--- src/rtl/gpio_pkg.sv ---
// Shared types and register offsets for the GPIO MMIO slave.
package gpio_pkg;

    typedef enum logic [1:0] {
        S_IDLE,
        S_ACTIVE,
        S_DONE
    } state_t;

    localparam logic [7:0] OFF_OUT = 8'h00;
    localparam logic [7:0] OFF_SET = 8'h04;
    localparam logic [7:0] OFF_CLR = 8'h08;
    localparam logic [7:0] OFF_IN  = 8'h0C;
    localparam logic [7:0] OFF_EN  = 8'h10;
    localparam logic [7:0] OFF_STS = 8'h14;
    localparam logic [7:0] OFF_DEB = 8'h18;

endpackage

--- src/rtl/gpio_debounce.sv ---
// One input bit: 2-flop synchroniser, debounce counter, rising-edge pulse.
module gpio_debounce #(
    parameter int DEB_W = 16
) (
    input  logic             clk,
    input  logic             arst_n,
    input  logic             pin,
    input  logic [DEB_W-1:0] deb_cycles,
    output logic             level,
    output logic             rise
);

    logic             s1;
    logic             s2;
    logic [DEB_W-1:0] cnt;
    logic [DEB_W-1:0] cnt_nxt;
    logic [DEB_W:0]   inc;
    logic             lvl_nxt;

    // >= lets a lowered threshold take effect at once; count never wraps
    always_comb begin
        inc     = {1'b0, cnt} + {{DEB_W{1'b0}}, 1'b1};
        lvl_nxt = level;
        cnt_nxt = '0;
        if (deb_cycles == '0) begin
            lvl_nxt = s2;
        end else if (s2 != level) begin
            if (inc >= {1'b0, deb_cycles}) begin
                lvl_nxt = s2;
            end else begin
                cnt_nxt = inc[DEB_W-1:0];
            end
        end
    end

    always_ff @(posedge clk or negedge arst_n) begin
        if (!arst_n) begin
            s1    <= 1'b0;
            s2    <= 1'b0;
            cnt   <= '0;
            level <= 1'b0;
            rise  <= 1'b0;
        end else begin
            s1    <= pin;
            s2    <= s1;
            cnt   <= cnt_nxt;
            level <= lvl_nxt;
            rise  <= lvl_nxt & ~level;
        end
    end

endmodule

--- src/rtl/gpio_ctrl.sv ---
// GPIO slave: slot-bus FSM, register file, debounced inputs and irq.
module gpio_ctrl
    import gpio_pkg::*;
#(
    parameter int NUM_IN  = 9,
    parameter int NUM_OUT = 4,
    parameter int DEB_W   = 16,
    parameter int DEB_RST = 1000
) (
    input  logic               clk,
    input  logic               arst_n,
    input  logic               chip_select,
    input  logic               read,
    input  logic               write,
    input  logic               transaction_completed,
    input  logic [7:0]         addr,
    input  logic [31:0]        wr_data,
    output logic [31:0]        rd_data,
    output logic               wr_done,
    output logic               rd_done,
    output logic               idle,
    output logic               slave_error,
    output logic               decode_error,
    output logic               irq,
    input  logic [NUM_IN-1:0]  in_ports,
    output logic [NUM_OUT-1:0] out_ports
);

    state_t             state;
    logic [7:0]         a_q;
    logic [31:0]        d_q;
    logic               w_q;
    logic [NUM_IN-1:0]  en_q;
    logic [NUM_IN-1:0]  sts_q;
    logic [NUM_IN-1:0]  lvl;
    logic [NUM_IN-1:0]  rise;
    logic [NUM_IN-1:0]  w1c;
    logic [DEB_W-1:0]   deb_q;
    logic [31:0]        rdata;
    logic               serr;
    logic               derr;
    logic               ok;
    logic               unused_ok;

    assign unused_ok = ^d_q;

    for (genvar i = 0; i < NUM_IN; i++) begin : g_in
        gpio_debounce #(.DEB_W(DEB_W)) u_deb (
            .clk        (clk),
            .arst_n     (arst_n),
            .pin        (in_ports[i]),
            .deb_cycles (deb_q),
            .level      (lvl[i]),
            .rise       (rise[i])
        );
    end

    always_comb begin
        rdata = '0;
        serr  = 1'b0;
        derr  = 1'b0;
        unique case (a_q)
            OFF_OUT:          rdata = 32'(out_ports);
            OFF_SET, OFF_CLR: serr  = !w_q;
            OFF_IN: begin
                serr  = w_q;
                rdata = 32'(lvl);
            end
            OFF_EN:           rdata = 32'(en_q);
            OFF_STS:          rdata = 32'(sts_q);
            OFF_DEB:          rdata = 32'(deb_q);
            default:          derr  = 1'b1;
        endcase
        ok = !serr && !derr;
    end

    assign w1c = (state == S_ACTIVE && w_q && a_q == OFF_STS)
               ? d_q[NUM_IN-1:0] : '0;

    always_ff @(posedge clk or negedge arst_n) begin
        if (!arst_n) begin
            state        <= S_IDLE;
            idle         <= 1'b1;
            a_q          <= '0;
            d_q          <= '0;
            w_q          <= 1'b0;
            rd_data      <= '0;
            wr_done      <= 1'b0;
            rd_done      <= 1'b0;
            slave_error  <= 1'b0;
            decode_error <= 1'b0;
            out_ports    <= '0;
            en_q         <= '0;
            deb_q        <= DEB_W'(DEB_RST);
        end else begin
            unique case (state)
                S_IDLE: begin
                    if (chip_select && (read || write)) begin
                        state <= S_ACTIVE;
                        idle  <= 1'b0;
                        a_q   <= addr;
                        d_q   <= wr_data;
                        w_q   <= write;
                    end
                end
                S_ACTIVE: begin
                    state        <= S_DONE;
                    wr_done      <= w_q && ok;
                    rd_done      <= !w_q && ok;
                    slave_error  <= serr;
                    decode_error <= derr;
                    rd_data      <= (!w_q && ok) ? rdata : '0;
                    if (w_q && ok) begin
                        unique case (a_q)
                            OFF_OUT: out_ports <= d_q[NUM_OUT-1:0];
                            OFF_SET: out_ports <= out_ports | d_q[NUM_OUT-1:0];
                            OFF_CLR: out_ports <= out_ports & ~d_q[NUM_OUT-1:0];
                            OFF_EN:  en_q      <= d_q[NUM_IN-1:0];
                            OFF_DEB: deb_q     <= d_q[DEB_W-1:0];
                            default: ;
                        endcase
                    end
                end
                S_DONE: begin
                    if (transaction_completed) begin
                        state        <= S_IDLE;
                        idle         <= 1'b1;
                        rd_data      <= '0;
                        wr_done      <= 1'b0;
                        rd_done      <= 1'b0;
                        slave_error  <= 1'b0;
                        decode_error <= 1'b0;
                    end
                end
                default: begin
                    state <= S_IDLE;
                    idle  <= 1'b1;
                end
            endcase
        end
    end

    // a new edge beats a same-cycle W1C of that bit
    always_ff @(posedge clk or negedge arst_n) begin
        if (!arst_n) begin
            sts_q <= '0;
            irq   <= 1'b0;
        end else begin
            sts_q <= (sts_q & ~w1c) | rise;
            irq   <= |(sts_q & en_q);
        end
    end

endmodule
--- config.mk ---
export PLATFORM = asap7
export DESIGN_NAME = gpio_ctrl
export DESIGN_NICKNAME = d
export VERILOG_FILES = /design/src/rtl/gpio_pkg.sv /design/src/rtl/gpio_debounce.sv /design/src/rtl/gpio_ctrl.sv
export SDC_FILE = /design/constraint.sdc
export NUM_CORES = 1
export LEC_CHECK = 0
export ABC_AREA = 1
export BUFFER_PORTS_ARGS = -buffer_cell BUFx3_ASAP7_75t_R
export CORE_MARGIN = 1
export CORE_UTILIZATION = 25
export CORNER = WC
export DETAILED_ROUTE_END_ITERATION = 10
export SYNTH_ARGS = -nofsm -noshare
export SYNTH_HDL_FRONTEND = slang
export SYNTH_HIERARCHICAL = 1
export SYNTH_MINIMUM_KEEP_SIZE = 0
export SYNTH_SLANG_ARGS = --single-unit
--- constraint.sdc ---
# times in ps, capacitances in fF
create_clock -name clk -period 570 [get_ports clk]
set_input_delay 85.5 -clock clk [delete_from_list [all_inputs] [get_ports clk]]
set_output_delay 85.5 -clock clk [all_outputs]
set_load 1 [all_outputs]
==> out/qor.csv, run 1 <==
metric,value,unit
wl_m3,3720,µm
die_y,38.8,µm
syn_to_final_growth,25.7,%
clockBufferDepth,3,
nFillCells,6262,
cts_num_sinks,267,
tritoncts,done,
wl_m4,437,µm
route.detailed.drc,0,
postRouteAntennaNets,0,
min_period,575,ps
syn_inst,2630,
fp-row-count,136,
synth_compound_area_share,16.0,%
powerDensity,2230,nW/µm²
seq_area,101,µm²
drive_above_1_share,35.3,%
hold_viol_final,0,
grt_pass1_wl,11400,µm
yosys_register_bits,267,
critPathLaunchType,register,
h-tree-depth,1,
ctsRootBufferMaster,BUFx8,
wl_m2,2930,µm
synth.cell_area,339,µm²
finalWirelength,7210,µm
peakVddDrop,0.00270,V
cp_max_fo,6,
wl_per_cell,1.85,µm
ys.flop_type,DFFASRHQNx1,
avgSynthCellArea,0.129,µm²
io_pins,97,
grt_pass1_vias,22200,
async_flop_share,100,%
clock.fmax,1740,MHz
post-route-cell-area,426,µm²
drv_cap,0,
rsz0062_at_grt,true,
dp_hpwl,5620,µm
worst-slew-pin-transition,241,ps
hold_path_class,input pin to register,
post_synth_num_cell_types,40,
synthAdderAreaFrac,0.348,%
synth_simple_gate_area_share,41.1,%
layout.nets,3606,
ys_warn_count,41,
post_dp_cell_area,399,µm²
clk_pin_slew,23,ps
die_width,38.8,µm
endpoint_kind,register,
synth_comb_area_leader,simple AND/OR/NAND/NOR gates,
violations,negative setup slack,
crit_required,667,ps
timing.final.ws_setup,-4.89,ps
crit_type,register to register,
p_leak,5.65,µW
clk_latency,132,ps
status,"finished, violations left",
grt.total_usage,5.76,%
fin_skew,14.1,ps
cts_buffers,19,
numPortBuffers,64,
vias,23900,
synth-xor-area-share,4.57,%
grt_max_degree,115,
hold_slack,11.7,ps
yosysSeqAreaShare,29.8,%
drtPass1Iterations,4,
die_area,1510,µm²
n_antenna_cell,0,
gp_congestion,0.547,
post-route-period-util,101,%
slew_headroom,24.7,%
setup_viol,25,
cp.arrival,672,ps
multi_input_area,215,µm²
overflow,0,
r2r_slack,-5,ps
drv_slew,0,
initial_core_util,25.1,%
drtIter0Drc,291,
via_per_inst,6.12,
fp.coreArea,1350,µm²
state kept, by name, summed over array words and instances, names as in the netlist, 2 cells and up:
signal and flops:
a_q 8, d_q 16, deb_q 16, en_q 9, g_in.u_deb/cnt 144, g_in.u_deb/level 9
g_in.u_deb/rise 9, g_in.u_deb/s1 9, g_in.u_deb/s2 9, out_ports 4, rd_data 16, state 2
sts_q 9
synthesized netlist by cell type, types with 4 or more instances:
library cell / count / area, µm²
INVx1: 454 / 19.9
NOR2x1: 371 / 32.5
NAND2x1: 335 / 29.3
DFFASRHQNx1: 267 / 101
OAI21x1: 258 / 30.1
NOR2x2: 127 / 18.5
NAND2x2: 125 / 18.2
AOI21x1: 111 / 12.9
NAND3x1: 110 / 17.6
AO21x1: 52 / 4.55
XOR2x2: 52 / 8.34
NOR3x1: 46 / 7.38
XNOR2x2: 36 / 5.77
AND2x2: 34 / 2.97
AND3x1: 31 / 2.71
BUFx2: 31 / 2.26
INVx2: 22 / 1.28
OR4x1: 19 / 1.94
OR5x1: 18 / 2.10
OAI22x1: 17 / 2.48
TIEHIx1: 10 / 0.437
AO22x1: 9 / 1.18
BUFx12f: 9 / 2.36
MAJx2: 9 / 1.18
NOR3x2: 9 / 2.62
NAND3x2: 8 / 2.33
OA21x2: 8 / 0.816
OA22x2: 8 / 1.17
OR2x2: 8 / 0.700
XOR2x1: 8 / 1.40
BUFx6f: 6 / 0.875
OR3x1: 5 / 0.437
BUFx3: 4 / 0.350
report_power, final:
group | internal [µW] | leakage [µW] | total, µW | switching, µW
Clock | 191 | 0.155 | 370 | 178
Sequential | 316 | 0.527 | 347 | 31.3
Combinational | 89.5 | 4.96 | 234 | 139
Total | 597 | 5.65 | 951 | 349
final cells by class:
type / count / share of cell area [%]
repair buffers: 679 / 13.6
well taps: 341 / 2.33
clock inverters: 10 / 0.318
multi-input cells: 1822 / 50.5
flip-flops and latches: 267 / 23.7
inverters: 479 / 5.14
tie cells: 283 / 2.90
clock buffers: 24 / 1.48
per-layer routing:
metal,track usage [%],vias to the layer above,part of all wire [%]
M1,-,9703,-
M2,14.0,13400,41
M3,12.3,775,52
M4,0.812,80,6.1
M5,0.718,0,1.7
M6,0,0,0
M7,0,-,0
cell families (layout without fill, tap and decap cells):
kind of cell | Yosys count | count (layout)
and+or+nand+nor | 1246 | 1246
buffers and inverters | 530 | 1192
AOI/OAI and AO/OA | 471 | 471
DFF | 267 | 267
xor gates and xnor gates | 96 | 96
other | 11 | 283
adders and majority gates | 9 | 9
per-stage QoR:
step | util (%) | instances | setup slack (ps) | TNS (ps) | total power, µW
6_report | 31.6 | 3905 | -4.89 | -58.4 | 951
2_1_floorplan | - | 2902 | -25.7 | -2022 | 526
3_5_place_dp | 29.6 | 3698 | -7.76 | -140 | 579
4_1_cts | 30.8 | 3838 | -3.58 | -16.3 | 958
5_1_grt | 31.6 | 3905 | -24.8 | -2437 | 989
3_3_place_gp | 29.6 | 3698 | -2.11 | -19.2 | 578
path summary, 6_finish.rpt:
path,startpoint,end,cells past startpoint
max,g_in[0].u_deb/cnt[6]$_DFF_PN0_,g_in[0].u_deb/cnt[15]$_DFF_PN0_,13
min,in_ports[6],g_in[6].u_deb/s1$_DFF_PN0_,3
max reg2reg,g_in[0].u_deb/cnt[6]$_DFF_PN0_,g_in[0].u_deb/cnt[15]$_DFF_PN0_,13
min reg2reg,g_in[4].u_deb/s1$_DFF_PN0_,g_in[4].u_deb/s2$_DFF_PN0_,1
max in group asynchronous,arst_n,g_in[5].u_deb/cnt[15]$_DFF_PN0_,4
min in group asynchronous,arst_n,g_in[2].u_deb/cnt[11]$_DFF_PN0_,3
critical path, stage by stage (launching register included):
cell,delay [ps]
DFFASRHQNx1,100
NOR2x1,38
NAND2x2,35
NOR2x2,35
NAND2x2,43
NAND3x1,44
OAI21x1,29
BUFx3,37
NAND2x1,23
OAI21x1,25
AOI21x1,37
NAND3x2,33
BUFx6f,40
NOR2x1,17
cell usage in the layout, fill, tap and decap left out, types with 131 or more instances in the layout:
cell type    count
NOR2x1         344
TIEHIx1        267
BUFx2          463
OAI21x1        258
INVx1          421
NAND2x1        319
DFFASRHQNx1    267
NOR2x2         154
NAND2x2        141
BUFx3          131
what timing repair did:
item	4_1_cts	5_1_grt
cloned	0	2
endpoints found under the hold margin	138	0
endpoints found under the setup margin	109	160
setup buffers	27	66
resized for setup	23	103
hold buffers	79	0
pin swaps	54	161
No activity file was read; power rests on OpenSTA's default activity.
==> run 2: changes to the inputs <==
--- a/config.mk
+++ b/config.mk
@@ -11,6 +11,8 @@
 export CORE_UTILIZATION = 25
 export CORNER = WC
 export DETAILED_ROUTE_END_ITERATION = 10
+export MAX_ROUTING_LAYER = M5
+export SETUP_SLACK_MARGIN = 15.0
 export SYNTH_ARGS = -nofsm -noshare
 export SYNTH_HDL_FRONTEND = slang
 export SYNTH_HIERARCHICAL = 1
==> out/qor.csv, run 2 (synthesized netlist as in run 1, its figures left out) <==
metric,value,unit,change
peakVddDrop,0.00183,V,-32%
layout.nets,3595,,-0.31%
drive_above_1_share,35.1,%,-0.23 points
die_area,1510,µm²,unchanged
critPathLaunchType,register,,
cp_top_family,simple AND/OR/NAND/NOR gates,,
drv_cap,0,,unchanged
multi_input_area,215,µm²,about the same
clk_pin_slew,22,ps,about the same
grt_pass1_vias,22300,,+0.36%
rsz0062_at_grt,true,,
layout_commonest_cell,BUFx2,,
io_pins,97,,unchanged
path_depth,14,,+1
p_leak,5.63,µW,-0.35%
fin_skew,11.0,ps,-3.06 ps
path_cells,NOR2x2 > NAND2x2 > NOR2x2 > BUFx6f > NAND2x2 > XNOR2x2 > OAI21x1 > NOR2x1 > NAND2x1 > NOR2x1 > NAND2x2 > NAND3x2 > BUFx6f > NOR2x2,,
drtPass1Iterations,4,,unchanged
worst-slew-pin-transition,235,ps,-5.99 ps
h-tree-depth,1,,unchanged
numPortBuffers,64,,unchanged
post-route-period-util,100,%,-0.87 points
clockBufferDepth,3,,unchanged
finalWirelength,7150,µm,-0.80%
cp.arrival,665,ps,-7 ps
crit_required,666,ps,-2 ps
regMostFlops,g_in.u_deb/cnt,,
route.detailed.drc,0,,unchanged
die_y,38.8,µm,unchanged
via_per_inst,6.11,,-0.19%
clk_latency,128,ps,-4 ps
worst_path_max_delay_cell,DFFASRHQNx1,,
hold_viol_final,0,,unchanged
grt.total_usage,7.43,%,+1.7 points
hold_path_class,input pin to asynchronous set/reset pin,,
cp_max_fo,5,,-1
syn_to_final_growth,25.1,%,
timing.final.ws_setup,0.0925,ps,+4.98 ps
wl_m3,3720,µm,about the same
largest_reg_flops,144,,unchanged
powerDensity,2200,nW/µm²,-1.2%
pre_cts_ws,-15.0,ps,-7.21 ps
drv_slew,0,,unchanged
cts_num_sinks,267,,unchanged
die_width,38.8,µm,unchanged
endpoint_kind,register,,
status,completed,,
grt_pass1_wl,11300,µm,-0.68%
crit_type,register to register,,
wl_m4,412,µm,-5.7%
layout_common_cells,"BUFx2, INVx1, NOR2x1",,
grt_max_degree,108,,-6.1%
nFillCells,6270,,+0.13%
postRouteAntennaNets,0,,unchanged
ctsRootBufferMaster,BUFx8,,
post_dp_cell_area,399,µm²,about the same
dp_hpwl,5610,µm,-0.20%
n_antenna_cell,0,,unchanged
stdcell_count,3891,,-0.36%
slew_headroom,26.5,%,+1.9 points
path_buf_inv,2,,unchanged
setup_viol,0,,-100%
tritoncts,done,,
cts_buffers,19,,unchanged
wl_per_cell,1.84,µm,-0.45%
seq_area,101,µm²,unchanged
wl_m2,2890,µm,-1.6%
overflow,0,,unchanged
critical_path.max_stage_delay,100,ps,about the same
drtIter0Drc,300,,+3.1%
fp-row-count,136,,unchanged
rr_worst_depth,14,,+1
post-route-cell-area,425,µm²,-0.40%
dp_cells,3699,,+0.027%
vias,23800,,-0.55%
fp.coreArea,1350,µm²,unchanged
min_period,570,ps,-4.98 ps
initial_core_util,25.1,%,unchanged
clock.fmax,1750,MHz,+0.87%
gp_congestion,0.598,,+9.3%
==> run 2: cell types whose count changed in the layout (fill, tap and decap cells not counted), sizes merged <==
cell / change
INV: -2
CKINVDC: -1
BUF: -11
==> run 2: area by class of cell <==
type	count	share of cell area [%]
Multi-Input combinational cell	1822	50.7
Sequential cell	267	23.8
Timing Repair Buffer	668	13.4
Inverter	479	5.17
Tie cell	283	2.91
Tap cell	341	2.34
Clock buffer	24	1.53
Clock inverter	7	0.137
==> run 2: per-layer routing <==
layer | share of wire, % | track usage (%) | vias up
M1 | - | - | 9675
M2 | 40 | 13.7 | 13200
M3 | 52 | 12.3 | 778
M4 | 5.8 | 0.754 | 90
M5 | 1.8 | 0.773 | 0
M6 | 0 | - | 0
M7 | 0 | - | -
==> run 2: path summary, 6_finish.rpt <==
path	from	to	slack (ps)
setup / recovery	g_in[4].u_deb/cnt[0]$_DFF_PN0_	g_in[4].u_deb/cnt[14]$_DFF_PN0_	0.09
hold / removal	arst_n	g_in[0].u_deb/cnt[9]$_DFF_PN0_	5
setup reg to reg	g_in[4].u_deb/cnt[0]$_DFF_PN0_	g_in[4].u_deb/cnt[14]$_DFF_PN0_	0.09
hold reg to reg	g_in[5].u_deb/s1$_DFF_PN0_	g_in[5].u_deb/s2$_DFF_PN0_	67
max in group asynchronous	arst_n	g_in[3].u_deb/cnt[4]$_DFF_PN0_	358
min in group clk	in_ports[6]	g_in[6].u_deb/s1$_DFF_PN0_	10
==> run 2: through the flow <==
step                power, µW  TNS, ps  hold slack [ps]  utilization [%]
floorplan                 526    -2022             42.7                -
global placement          577     -328             68.3             29.5
detailed placement        578     -643             68.0             29.5
CTS                       943        0            0.113             31.1
global route              972    -1957            0.907             31.5
finish                    936        0             4.87             31.5
==> run 2: timing repair <==
item,4_1_cts,5_1_grt
pin swaps,112,133
cloned,4,1
resized for setup,78,57
hold buffers,54,0
setup buffers,71,31
endpoints found under the setup margin,160,161
endpoints found under the hold margin,134,0
==> run 2: where the power goes <==
part	switching (µW)	internal (µW)	leakage [µW]
combinational	139	87.8	4.95
sequential	30.7	316	0.527
clock	165	192	0.149
==> run 3: changes to the inputs <==
--- a/config.mk
+++ b/config.mk
@@ -6,12 +6,14 @@
 export NUM_CORES = 1
 export LEC_CHECK = 0
 export ABC_AREA = 1
+export ABC_CLOCK_PERIOD_IN_PS = 570
 export BUFFER_PORTS_ARGS = -buffer_cell BUFx3_ASAP7_75t_R
 export CORE_MARGIN = 1
 export CORE_UTILIZATION = 25
 export CORNER = WC
 export DETAILED_ROUTE_END_ITERATION = 10
 export MAX_ROUTING_LAYER = M5
+export PLACE_DENSITY = 0.45
 export SETUP_SLACK_MARGIN = 15.0
 export SYNTH_ARGS = -nofsm -noshare
 export SYNTH_HDL_FRONTEND = slang
==> out/qor.csv, run 3 (synthesized netlist as in run 1, its figures left out) <==
metric,value,unit,change
drtPass1Iterations,4,,unchanged
powerDensity,2260,nW/µm²,+2.8%
die_width,38.8,µm,unchanged
postRouteAntennaNets,0,,unchanged
layout_common_cells,"BUFx2, INVx1, NOR2x1",,
slew_headroom,36.0,%,+9.4 points
utilization,32.1,%,+0.61 points
n_antenna_cell,0,,unchanged
critPathLaunchType,register,,
h-tree-depth,1,,unchanged
drtIter0Drc,372,,+24%
violations,negative setup slack,,
post_dp_cell_area,404,µm²,+1.2%
largest_reg_flops,144,,unchanged
wl_m4,277,µm,-33%
ctsRootBufferMaster,BUFx8,,
tritoncts,done,,
clk_latency,134,ps,+6 ps
p_leak,5.80,µW,+3.2%
hold_path_class,input pin to register,,
nFillCells,6647,,+6.0%
drv_cap,0,,unchanged
syn_to_final_growth,27.6,%,
endpoint_kind,register,,
gp_congestion,0.604,,+1.0%
clk_pin_slew,23,ps,about the same
drive_above_1_share,36.8,%,+1.7 points
overflow,0,,unchanged
die_y,38.8,µm,unchanged
layout_commonest_cell,BUFx2,,
cts_num_sinks,267,,unchanged
grt_pass1_vias,22300,,-0.13%
rr_endpoint,g_in[5].u_deb/cnt[3]$_DFF_PN0_,,
min_period,578,ps,+8.33 ps
wl_m3,3900,µm,+5.0%
clock.fmax,1730,MHz,-1.4%
route.detailed.drc,0,,unchanged
peakVddDrop,0.00177,V,-3.4%
wl_per_cell,1.95,µm,+5.9%
numPortBuffers,64,,unchanged
setup_viol,20,,+20
worst-slew-pin-transition,205,ps,-30.2 ps
min_from,chip_select,,
grt_max_degree,67,,-38%
die_area,1510,µm²,unchanged
r2r_slack,-8,ps,-8 ps
hold_viol_final,0,,unchanged
min_to,idle$_DFFE_PN1P_,,
dp_hpwl,5970,µm,+6.5%
post-route-period-util,101,%,+1.5 points
vias,23800,,+0.28%
timing.final.ws_setup,-8.24,ps,-8.33 ps
crit_required,669,ps,+4 ps
clockBufferDepth,3,,unchanged
initial_core_util,25.1,%,unchanged
fp.coreArea,1350,µm²,unchanged
holdPathStages,5,,
drv_slew,0,,unchanged
fp-row-count,136,,unchanged
cp_max_fo,7,,+2
wl_m2,3450,µm,+20%
regMostFlops,g_in.u_deb/cnt,,
status,"finished, violations left",,
rsz0062_at_grt,true,,
io_pins,97,,unchanged
fin_skew,13.3,ps,+2.25 ps
via_per_inst,5.99,,-2.0%
rr_worst_depth,14,,unchanged
post-route-cell-area,433,µm²,+1.9%
cp.arrival,677,ps,+12 ps
cts_buffers,20,,+1
crit_type,register to register,,
layout.nets,3683,,+2.4%
finalWirelength,7750,µm,+8.4%
regToRegStartpoint,g_in[5].u_deb/cnt[5]$_DFF_PN0_,,
grt_pass1_wl,12000,µm,+6.5%
grt.total_usage,8.07,%,+0.64 points
## run 3: worst max-delay path, cell delays in order (launching register included)
cell and delay, ps:
DFFASRHQNx1 101, NOR2x2 30, NAND2x2 33, NOR2x2 37, NAND2x2 53, BUFx3 43, NAND3x1 18, OAI21x1 21
NOR2x1 33, NAND2x1 26, NOR2x1 27, NAND2x2 27, NAND3x2 26, BUFx6f 45, NOR2x1 18
## run 3: stage by stage
step	instances	hold WS, ps	setup slack, ps	total power [µW]	TNS [ps]
finish	3982	18.4	-8.24	980	-68.7
global route	3982	9.73	-32.9	1020	-2555
CTS	3925	3.69	-10.3	993	-143
detailed placement	3761	68.4	-11.7	580	-508
global placement	3761	68.1	-12.0	581	-377
floorplan	2902	42.7	-25.7	526	-2022
## run 3: layer usage
metal | part of all wire (%) | track usage [%] | vias up
M1 | - | - | 9854
M2 | 45 | 15.5 | 13400
M3 | 50 | 13.0 | 496
M4 | 3.6 | 0.812 | 86
M5 | 1.5 | 0.712 | 0
M6 | 0 | - | 0
M7 | 0 | - | -
## run 3: how the worst max path moves through the flow
stage / startpoint / end / slack, ps / cells after the start
global placement: g_in[1].u_deb/cnt[7]$_DFF_PN0_ / g_in[1].u_deb/cnt[2]$_DFF_PN0_ / -12 / 13
floorplan: g_in[0].u_deb/cnt[0]$_DFF_PN0_ / g_in[0].u_deb/cnt[5]$_DFF_PN0_ / -26 / 13
CTS: g_in[7].u_deb/cnt[5]$_DFF_PN0_ / g_in[7].u_deb/cnt[11]$_DFF_PN0_ / -10 / 14
finish: g_in[5].u_deb/cnt[5]$_DFF_PN0_ / g_in[5].u_deb/cnt[3]$_DFF_PN0_ / -8 / 14
detailed placement: g_in[7].u_deb/cnt[4]$_DFF_PN0_ / g_in[7].u_deb/cnt[15]$_DFF_PN0_ / -12 / 14
global route: g_in[5].u_deb/cnt[7]$_DFF_PN0_ / g_in[5].u_deb/cnt[4]$_DFF_PN0_ / -33 / 14
## run 3: where the power goes
| part | total (µW) | switching (µW) | internal (µW) |
|---|---|---|---|
| Sequential | 348 | 31.3 | 316 |
| Clock | 397 | 180 | 217 |
| Combinational | 235 | 139 | 90.9 |
## run 3: what timing repair did
item,CTS,global route
gates cloned,0,1
hold buffers,83,0
pin swaps,150,146
setup endpoints to repair,159,162
setup buffers,46,58
endpoints found under the hold margin,84,0
## run 3: final cells by class
class,count,area [µm²],area share [%]
tie,283,12.4,2.86
sequential,267,101,23.4
clock inverter,8,0.714,0.165
tap,341,9.94,2.30
multi-input combinational,1822,215,49.8
clock buffer,27,7.33,1.69
timing repair buffer,755,63.8,14.7
inverter,479,22.1,5.10
